### src/rtl/mc_ctrl_pkg.sv
// mc_ctrl_pkg: shared states, opcodes, select codes and control bundle for the multi-cycle control FSM
package mc_ctrl_pkg;
    localparam int OP_W = 6;
    localparam int ST_W = 4;

    typedef enum logic [ST_W-1:0] {
        IDLE      = 4'd0,
        FETCH     = 4'd1,
        DECODE    = 4'd2,
        MEM_ADDR  = 4'd3,
        MEM_READ  = 4'd4,
        MEM_WB    = 4'd5,
        MEM_WRITE = 4'd6,
        EXECUTE   = 4'd7,
        R_WB      = 4'd8,
        BRANCH    = 4'd9,
        JUMP      = 4'd10,
        ADDI_EXEC = 4'd11,
        ADDI_WB   = 4'd12
    } state_t;

    localparam logic [OP_W-1:0] OP_RTYPE = 6'b000000;
    localparam logic [OP_W-1:0] OP_LW    = 6'b100011;
    localparam logic [OP_W-1:0] OP_SW    = 6'b101011;
    localparam logic [OP_W-1:0] OP_BEQ   = 6'b000100;
    localparam logic [OP_W-1:0] OP_J     = 6'b000010;
    localparam logic [OP_W-1:0] OP_ADDI  = 6'b001000;

    localparam logic [1:0] ALUOP_ADD   = 2'b00;
    localparam logic [1:0] ALUOP_SUB   = 2'b01;
    localparam logic [1:0] ALUOP_FUNCT = 2'b10;

    localparam logic [1:0] SRCB_REG    = 2'b00;
    localparam logic [1:0] SRCB_FOUR   = 2'b01;
    localparam logic [1:0] SRCB_IMM    = 2'b10;
    localparam logic [1:0] SRCB_IMM_SH = 2'b11;

    localparam logic [1:0] PCSRC_ALU    = 2'b00;
    localparam logic [1:0] PCSRC_ALUOUT = 2'b01;
    localparam logic [1:0] PCSRC_JUMP   = 2'b10;

    typedef struct packed {
        logic       mem_req;
        logic       mem_read;
        logic       mem_write;
        logic       i_or_d;
        logic       ir_write;
        logic       pc_write;
        logic       pc_write_cond;
        logic [1:0] pc_source;
        logic       alu_src_a;
        logic [1:0] alu_src_b;
        logic [1:0] alu_op;
        logic       reg_dst;
        logic       mem_to_reg;
        logic       reg_write;
        logic       illegal_op;
        logic       retire;
    } ctrl_t;

    // Dispatch target out of DECODE; FETCH doubles as the "unrecognised opcode" result.
    function automatic state_t dispatch(input logic [OP_W-1:0] op);
        case (op)
            OP_LW, OP_SW: return MEM_ADDR;
            OP_RTYPE:     return EXECUTE;
            OP_BEQ:       return BRANCH;
            OP_J:         return JUMP;
            OP_ADDI:      return ADDI_EXEC;
            default:      return FETCH;
        endcase
    endfunction
endpackage

### src/rtl/multicycle_control_if.sv
// multicycle_control_if: request/ready handshake to the shared instruction/data memory
interface multicycle_control_if;
    logic mem_req;
    logic mem_ready;
    logic mem_read;
    logic mem_write;
    logic i_or_d;

    modport master (output mem_req, mem_read, mem_write, i_or_d, input mem_ready);
    modport slave  (input mem_req, mem_read, mem_write, i_or_d, output mem_ready);
endinterface

### src/rtl/mc_ctrl_decode.sv
// mc_ctrl_decode: combinational state + mem_ready -> datapath control decode
module mc_ctrl_decode
    import mc_ctrl_pkg::*;
(
    input  state_t          state,
    input  logic            mem_ready,
    input  logic [OP_W-1:0] opcode,
    output ctrl_t           ctrl
);
    // Moore decode; only the fetch latch strobes and the store retire follow mem_ready.
    always_comb begin
        ctrl = '0;
        case (state)
            FETCH: begin
                ctrl.mem_req   = 1'b1;
                ctrl.mem_read  = 1'b1;
                ctrl.alu_src_b = SRCB_FOUR;
                ctrl.ir_write  = mem_ready;
                ctrl.pc_write  = mem_ready;
            end
            DECODE: begin
                ctrl.alu_src_b  = SRCB_IMM_SH;
                ctrl.illegal_op = dispatch(opcode) == FETCH;
            end
            MEM_ADDR, ADDI_EXEC: begin
                ctrl.alu_src_a = 1'b1;
                ctrl.alu_src_b = SRCB_IMM;
            end
            MEM_READ: begin
                ctrl.mem_req  = 1'b1;
                ctrl.mem_read = 1'b1;
                ctrl.i_or_d   = 1'b1;
            end
            MEM_WB: begin
                ctrl.mem_to_reg = 1'b1;
                ctrl.reg_write  = 1'b1;
                ctrl.retire     = 1'b1;
            end
            MEM_WRITE: begin
                ctrl.mem_req   = 1'b1;
                ctrl.mem_write = 1'b1;
                ctrl.i_or_d    = 1'b1;
                ctrl.retire    = mem_ready;
            end
            EXECUTE: begin
                ctrl.alu_src_a = 1'b1;
                ctrl.alu_op    = ALUOP_FUNCT;
            end
            R_WB: begin
                ctrl.reg_dst   = 1'b1;
                ctrl.reg_write = 1'b1;
                ctrl.retire    = 1'b1;
            end
            BRANCH: begin
                ctrl.alu_src_a     = 1'b1;
                ctrl.alu_op        = ALUOP_SUB;
                ctrl.pc_write_cond = 1'b1;
                ctrl.pc_source     = PCSRC_ALUOUT;
                ctrl.retire        = 1'b1;
            end
            JUMP: begin
                ctrl.pc_write  = 1'b1;
                ctrl.pc_source = PCSRC_JUMP;
                ctrl.retire    = 1'b1;
            end
            ADDI_WB: begin
                ctrl.reg_write = 1'b1;
                ctrl.retire    = 1'b1;
            end
            default: ctrl = '0;
        endcase
    end
endmodule

### src/rtl/multicycle_control.sv
// multicycle_control: main FSM sequencing fetch/decode/execute/memory/write-back
module multicycle_control
    import mc_ctrl_pkg::*;
(
    input  logic                 clk,
    input  logic                 rst_n,
    input  logic [OP_W-1:0]      opcode,
    multicycle_control_if.master mem,
    output logic                 ir_write,
    output logic                 pc_write,
    output logic                 pc_write_cond,
    output logic [1:0]           pc_source,
    output logic                 alu_src_a,
    output logic [1:0]           alu_src_b,
    output logic [1:0]           alu_op,
    output logic                 reg_dst,
    output logic                 mem_to_reg,
    output logic                 reg_write,
    output logic                 illegal_op,
    output logic                 retire,
    output logic [ST_W-1:0]      state_dbg
);
    state_t state, state_nxt;
    logic   is_store;
    ctrl_t  ctrl;

    // Next-state selection; opcode is consulted only in DECODE.
    always_comb begin
        state_nxt = IDLE;
        case (state)
            IDLE:                         state_nxt = FETCH;
            FETCH:                        state_nxt = mem.mem_ready ? DECODE : FETCH;
            DECODE:                       state_nxt = dispatch(opcode);
            MEM_ADDR:                     state_nxt = is_store ? MEM_WRITE : MEM_READ;
            MEM_READ:                     state_nxt = mem.mem_ready ? MEM_WB : MEM_READ;
            MEM_WRITE:                    state_nxt = mem.mem_ready ? FETCH : MEM_WRITE;
            EXECUTE:                      state_nxt = R_WB;
            ADDI_EXEC:                    state_nxt = ADDI_WB;
            MEM_WB, R_WB, BRANCH, JUMP, ADDI_WB: state_nxt = FETCH;
            default:                      state_nxt = IDLE;
        endcase
    end

    // State register; is_store remembers lw vs sw past DECODE so later opcode changes are ignored.
    always_ff @(posedge clk or negedge rst_n) begin
        if (!rst_n) begin
            state    <= IDLE;
            is_store <= 1'b0;
        end else begin
            state <= state_nxt;
            if (state == DECODE) is_store <= opcode == OP_SW;
        end
    end

    mc_ctrl_decode u_decode (
        .state     (state),
        .mem_ready (mem.mem_ready),
        .opcode    (opcode),
        .ctrl      (ctrl)
    );

    assign mem.mem_req   = ctrl.mem_req;
    assign mem.mem_read  = ctrl.mem_read;
    assign mem.mem_write = ctrl.mem_write;
    assign mem.i_or_d    = ctrl.i_or_d;
    assign ir_write      = ctrl.ir_write;
    assign pc_write      = ctrl.pc_write;
    assign pc_write_cond = ctrl.pc_write_cond;
    assign pc_source     = ctrl.pc_source;
    assign alu_src_a     = ctrl.alu_src_a;
    assign alu_src_b     = ctrl.alu_src_b;
    assign alu_op        = ctrl.alu_op;
    assign reg_dst       = ctrl.reg_dst;
    assign mem_to_reg    = ctrl.mem_to_reg;
    assign reg_write     = ctrl.reg_write;
    assign illegal_op    = ctrl.illegal_op;
    assign retire        = ctrl.retire;
    assign state_dbg     = state;
endmodule

### src/flat_wrapper.sv
// flat-port wrapper written by rule: the top's interface ports become plain ports
module multicycle_control_flat import mc_ctrl_pkg::*;
  (clk, rst_n, opcode, ir_write, pc_write, pc_write_cond, pc_source, alu_src_a, alu_src_b, alu_op, reg_dst, mem_to_reg, reg_write, illegal_op, retire, state_dbg, mem_mem_req, mem_mem_read, mem_mem_write, mem_i_or_d, mem_mem_ready);
  multicycle_control_if mem_i ();
  input  logic clk;
  input  logic rst_n;
  input  logic [OP_W-1:0] opcode;
  output logic ir_write;
  output logic pc_write;
  output logic pc_write_cond;
  output logic [1:0] pc_source;
  output logic alu_src_a;
  output logic [1:0] alu_src_b;
  output logic [1:0] alu_op;
  output logic reg_dst;
  output logic mem_to_reg;
  output logic reg_write;
  output logic illegal_op;
  output logic retire;
  output logic [ST_W-1:0] state_dbg;
  output wire logic [$bits(mem_i.mem_req)-1:0] mem_mem_req;
  output wire logic [$bits(mem_i.mem_read)-1:0] mem_mem_read;
  output wire logic [$bits(mem_i.mem_write)-1:0] mem_mem_write;
  output wire logic [$bits(mem_i.i_or_d)-1:0] mem_i_or_d;
  input wire logic [$bits(mem_i.mem_ready)-1:0] mem_mem_ready;
  assign mem_mem_req = mem_i.mem_req;
  assign mem_mem_read = mem_i.mem_read;
  assign mem_mem_write = mem_i.mem_write;
  assign mem_i_or_d = mem_i.i_or_d;
  assign mem_i.mem_ready = mem_mem_ready;
  multicycle_control u_core (.clk(clk), .rst_n(rst_n), .opcode(opcode), .mem(mem_i), .ir_write(ir_write), .pc_write(pc_write), .pc_write_cond(pc_write_cond), .pc_source(pc_source), .alu_src_a(alu_src_a), .alu_src_b(alu_src_b), .alu_op(alu_op), .reg_dst(reg_dst), .mem_to_reg(mem_to_reg), .reg_write(reg_write), .illegal_op(illegal_op), .retire(retire), .state_dbg(state_dbg));
endmodule
### config.mk
export PLATFORM = asap7
export DESIGN_NAME = multicycle_control_flat
export DESIGN_NICKNAME = d
export VERILOG_FILES = /design/src/rtl/mc_ctrl_pkg.sv /design/src/rtl/multicycle_control_if.sv /design/src/rtl/mc_ctrl_decode.sv /design/src/rtl/multicycle_control.sv /design/src/flat_wrapper.sv
export SDC_FILE = /design/constraint.sdc
export NUM_CORES = 1
export LEC_CHECK = 0
export BUFFER_PORTS_ARGS = -buffer_cell BUFx2_ASAP7_75t_R
export CORE_ASPECT_RATIO = 0.8
export CORE_MARGIN = 1.2
export CORE_UTILIZATION = 30
export CORNER = TC
export CTS_BUF_LIST = BUFx4_ASAP7_75t_R BUFx8_ASAP7_75t_R
export CTS_CLUSTER_SIZE = 10
export DETAILED_ROUTE_END_ITERATION = 10
export GPL_TIMING_DRIVEN = 0
export MAX_ROUTING_LAYER = M5
export SYNTH_ARGS = -nofsm -noshare
export SYNTH_HDL_FRONTEND = slang
export SYNTH_HIERARCHICAL = 1
export SYNTH_MINIMUM_KEEP_SIZE = 0
export SYNTH_SLANG_ARGS = --single-unit
### constraint.sdc
# times in ps, capacitances in fF
create_clock -name clk -period 310 [get_ports clk]
set_input_delay 62 -clock clk [delete_from_list [all_inputs] [get_ports clk]]
set_output_delay 62 -clock clk [all_outputs]
set_load 5 [all_outputs]
==> flow_metrics.env <==
export IMPL_netlist_area_um2=10.4
export IMPL_n_antenna_cell=0
export IMPL_dp_cells=165
export IMPL_ys_seq_elements=5
export IMPL_netlist_instances=94
export IMPL_clk_path_buf_depth=2
export IMPL_grt_ovfl_total=0
export IMPL_grt_usage_pct=6.10
export IMPL_cpPeakStageDelay_ps=63
export IMPL_timing_worst_setup_path_type="reg -> out"
export IMPL_gp_congestion=0.518
export IMPL_cp_cell_sequence="INVx2 -> BUFx6f -> INVx4 -> AND2x4 -> AO21x1 -> AO22x1 -> BUFx3"
export IMPL_initial_utilization_pct=32.9
export IMPL_fin_skew_ps=0.828
export IMPL_synth_warnings=34
export IMPL_max_cap_violations=0
export IMPL_hpwl_um=197
export IMPL_setup_violations=0
export IMPL_port_buffers=31
export IMPL_arrival_ps=246
export IMPL_die_w_um=9.00
export IMPL_firstDrtPassIters=2
export IMPL_design_area_um2=16.2
export IMPL_powerDensity_nw_per_um2=21700
export IMPL_cp_required_ps=248
export IMPL_max_freq_mhz=3240
export IMPL_worst_setup_path_start_kind="flip-flop"
export IMPL_cts_sinks=5
export IMPL_critical_path_slowest_cell="DFFASRHQNx1"
export IMPL_drt_iter0_markers=29
export IMPL_drc=0
export IMPL_grt_pass1_wl_um=424
export IMPL_r2r_start="u_core/state_dbg[0]"
export IMPL_die_area_um2=69.0
export IMPL_rsz0062_at_grt="true"
export IMPL_drive_above_1_share_pct=58.5
export IMPL_layout_min_cycle_time_ps=308
export IMPL_ios=32
export IMPL_vdd_drop_max_mv=4.15
export IMPL_row_count=18
export IMPL_hold_class="in -> async"
export IMPL_reg2reg_slack_ps=97
export IMPL_post_route_period_util_pct=99.4
export IMPL_clockRootBuffer="BUFx4"
export IMPL_core_area_um2=31.8
export IMPL_path_buf_inv=4
export IMPL_fin_util_pct=51.1
export IMPL_place_area_um2=13.9
export IMPL_tns_ps=0
export IMPL_routedWlPerCell_um=1.42
export IMPL_finalHoldViolCount=0
export IMPL_critPathMaxFanout=7
export IMPL_synth_seq_area_share_pct=18.2
export IMPL_worstSetupEndpointType="output port"
export IMPL_syn_to_final_growth_pct=55.3
export IMPL_fp_dieH_um=7.68
export IMPL_path_clk_slew_ps=11
export IMPL_relSlewSlack_pct=88.4
export IMPL_reg2reg_to="u_core/state_dbg[3]"
export IMPL_cts_buffers=3
export IMPL_crit_family="buffers and inverters"
export IMPL_grt_max_degree=14
export IMPL_cts_tree="built"
export IMPL_first_global_vias=997
export IMPL_r2r_cells=6
export IMPL_slew_violations=0
export IMPL_syn_avg_cell_area_um2=0.111
export IMPL_viasPerCell=5.62
export IMPL_routed_wl_um=260
export IMPL_fin_nets=157
export IMPL_worst_pin_slew_ps=37.3
export IMPL_synth_cell_type_count=32
export IMPL_power_w=0.000353
export IMPL_h_tree_depth=1
export IMPL_insertion_delay_ps=44
export IMPL_drtAntennaViolNets=0
export IMPL_power_leakage_nw=16.6
export IMPL_final_cells=183
export IMPL_vias=1028
export IMPL_outcome="completed"
## through the flow
stage / setup slack, ps / hold slack [ps]
final: 1.76 / 10.1
after global placement: 6.71 / 57.8
after detailed placement: 5.31 / 58.0
after floorplan: -0.000111 / 40.8
after CTS: 0.542 / 9.97
after global routing: -4.67 / 10.2
## how the worst max path moves through the flow
| stage | start | end | slack (ps) | cells past startpoint |
|---|---|---|---|---|
| 5_1_grt | u_core/state_dbg[1] | retire | -5 | 7 |
| 3_3_place_gp | u_core/state_dbg[1] | pc_write | 7 | 7 |
| 3_5_place_dp | u_core/state_dbg[1] | pc_write | 5 | 7 |
| 6_report | u_core/state_dbg[1] | retire | 2 | 7 |
| 4_1_cts | u_core/state_dbg[0] | retire | 0.5 | 7 |
| 2_1_floorplan | u_core/state_dbg[1] | pc_source[0] | -0.0001 | 6 |
## power by group
part / switching, W / internal [W] / total, W
sequential: 0.00000403 / 0.0000244 / 0.0000285
clock: 0.00000743 / 0.0000228 / 0.0000302
combinational: 0.000157 / 0.000137 / 0.000294
## flip-flops by register name, indices dropped and copies added (netlist names)
name,count
u_core/state_dbg,4
u_core/is_store,1
## layer usage
layer | vias up | track usage [%] | routed length, um
M5 | 0 | 0.945 | 10
M2 | 517 | 10.9 | 109
M1 | 427 | - | -
M3 | 68 | 9.34 | 119
M7 | - | - | 0
M6 | 0 | - | 0
M4 | 16 | 1.40 | 21
## final cells by class
class | instances | area [um2]
well taps | 36 | 1.05
tie cells | 5 | 0.219
flip-flops and latches | 5 | 1.90
inverters | 16 | 0.977
multi-input cells | 65 | 7.10
fillers | 175 | 15.5
repair buffers | 47 | 3.97
plain buffers | 5 | 0.598
clock buffers | 4 | 0.408
## layout by cell type, fill, tap and decap left out, types with 3 or more instances in the layout
cell / n
AND3x1: 4
DFFASRHQNx1: 5
AND2x4: 3
BUFx6f: 6
NAND2x1: 5
AND4x1: 4
NOR2x1: 3
AO21x1: 9
BUFx3: 20
OA211x2: 4
TIEHIx1: 5
OR3x1: 6
AND2x2: 4
BUFx4: 4
INVx1: 9
BUFx2: 25
## cells in the mapped netlist
| cell type | instances | area share, % |
|---|---|---|
| INVx1 | 11 | 4.6 |
| AO21x1 | 9 | 7.5 |
| OR3x1 | 6 | 5.0 |
| AND3x1 | 5 | 4.2 |
| DFFASRHQNx1 | 5 | 18 |
| NAND2x1 | 5 | 4.2 |
| AND2x2 | 4 | 3.4 |
| AND4x1 | 4 | 3.9 |
| NOR2x1 | 4 | 3.4 |
| OA211x2 | 4 | 4.5 |
| AND2x4 | 3 | 4.2 |
| BUFx6f | 3 | 4.2 |
| INVx3 | 3 | 2.1 |
| AOI21x1 | 2 | 2.2 |
| BUFx2 | 2 | 1.4 |
| BUFx3 | 2 | 1.7 |
| INVx2 | 2 | 1.1 |
| MAJx2 | 2 | 2.5 |
| OA21x2 | 2 | 2.0 |
| OAI22x1 | 2 | 2.8 |
| OR4x1 | 2 | 2.0 |
| OR5x1 | 2 | 2.2 |
| AND3x2 | 1 | 0.98 |
| AND3x4 | 1 | 2.0 |
| AND5x1 | 1 | 1.1 |
| AO22x1 | 1 | 1.3 |
| AOI211x1 | 1 | 1.7 |
| OA33x2 | 1 | 1.4 |
| OR2x2 | 1 | 0.84 |
| OR2x6 | 1 | 1.7 |
| TIEHIx1 | 1 | 0.42 |
| XNOR2x2 | 1 | 1.5 |
## cell families (layout without fill, tap and decap cells)
logic type	Yosys count	count (layout)	share of synthesized area (%)
xor gates and xnor gates	1	1	1.54
AOI/OAI and AO/OA	22	22	23.3
adders and majority gates	2	2	2.51
and+or+nand+nor	40	40	39.0
buffers and inverters	23	72	15.1
DFF	5	5	18.2
other	1	5	0.419
## what timing repair did
action / CTS / global route
setup endpoints to repair: 19 / 6
pin swaps: 1 / 2
endpoints found under the hold margin: 0 / 0
setup buffers: 12 / 4
hold buffers: 0 / 0
resized for setup: 20 / 7
Power figures use the tool's default switching activity.
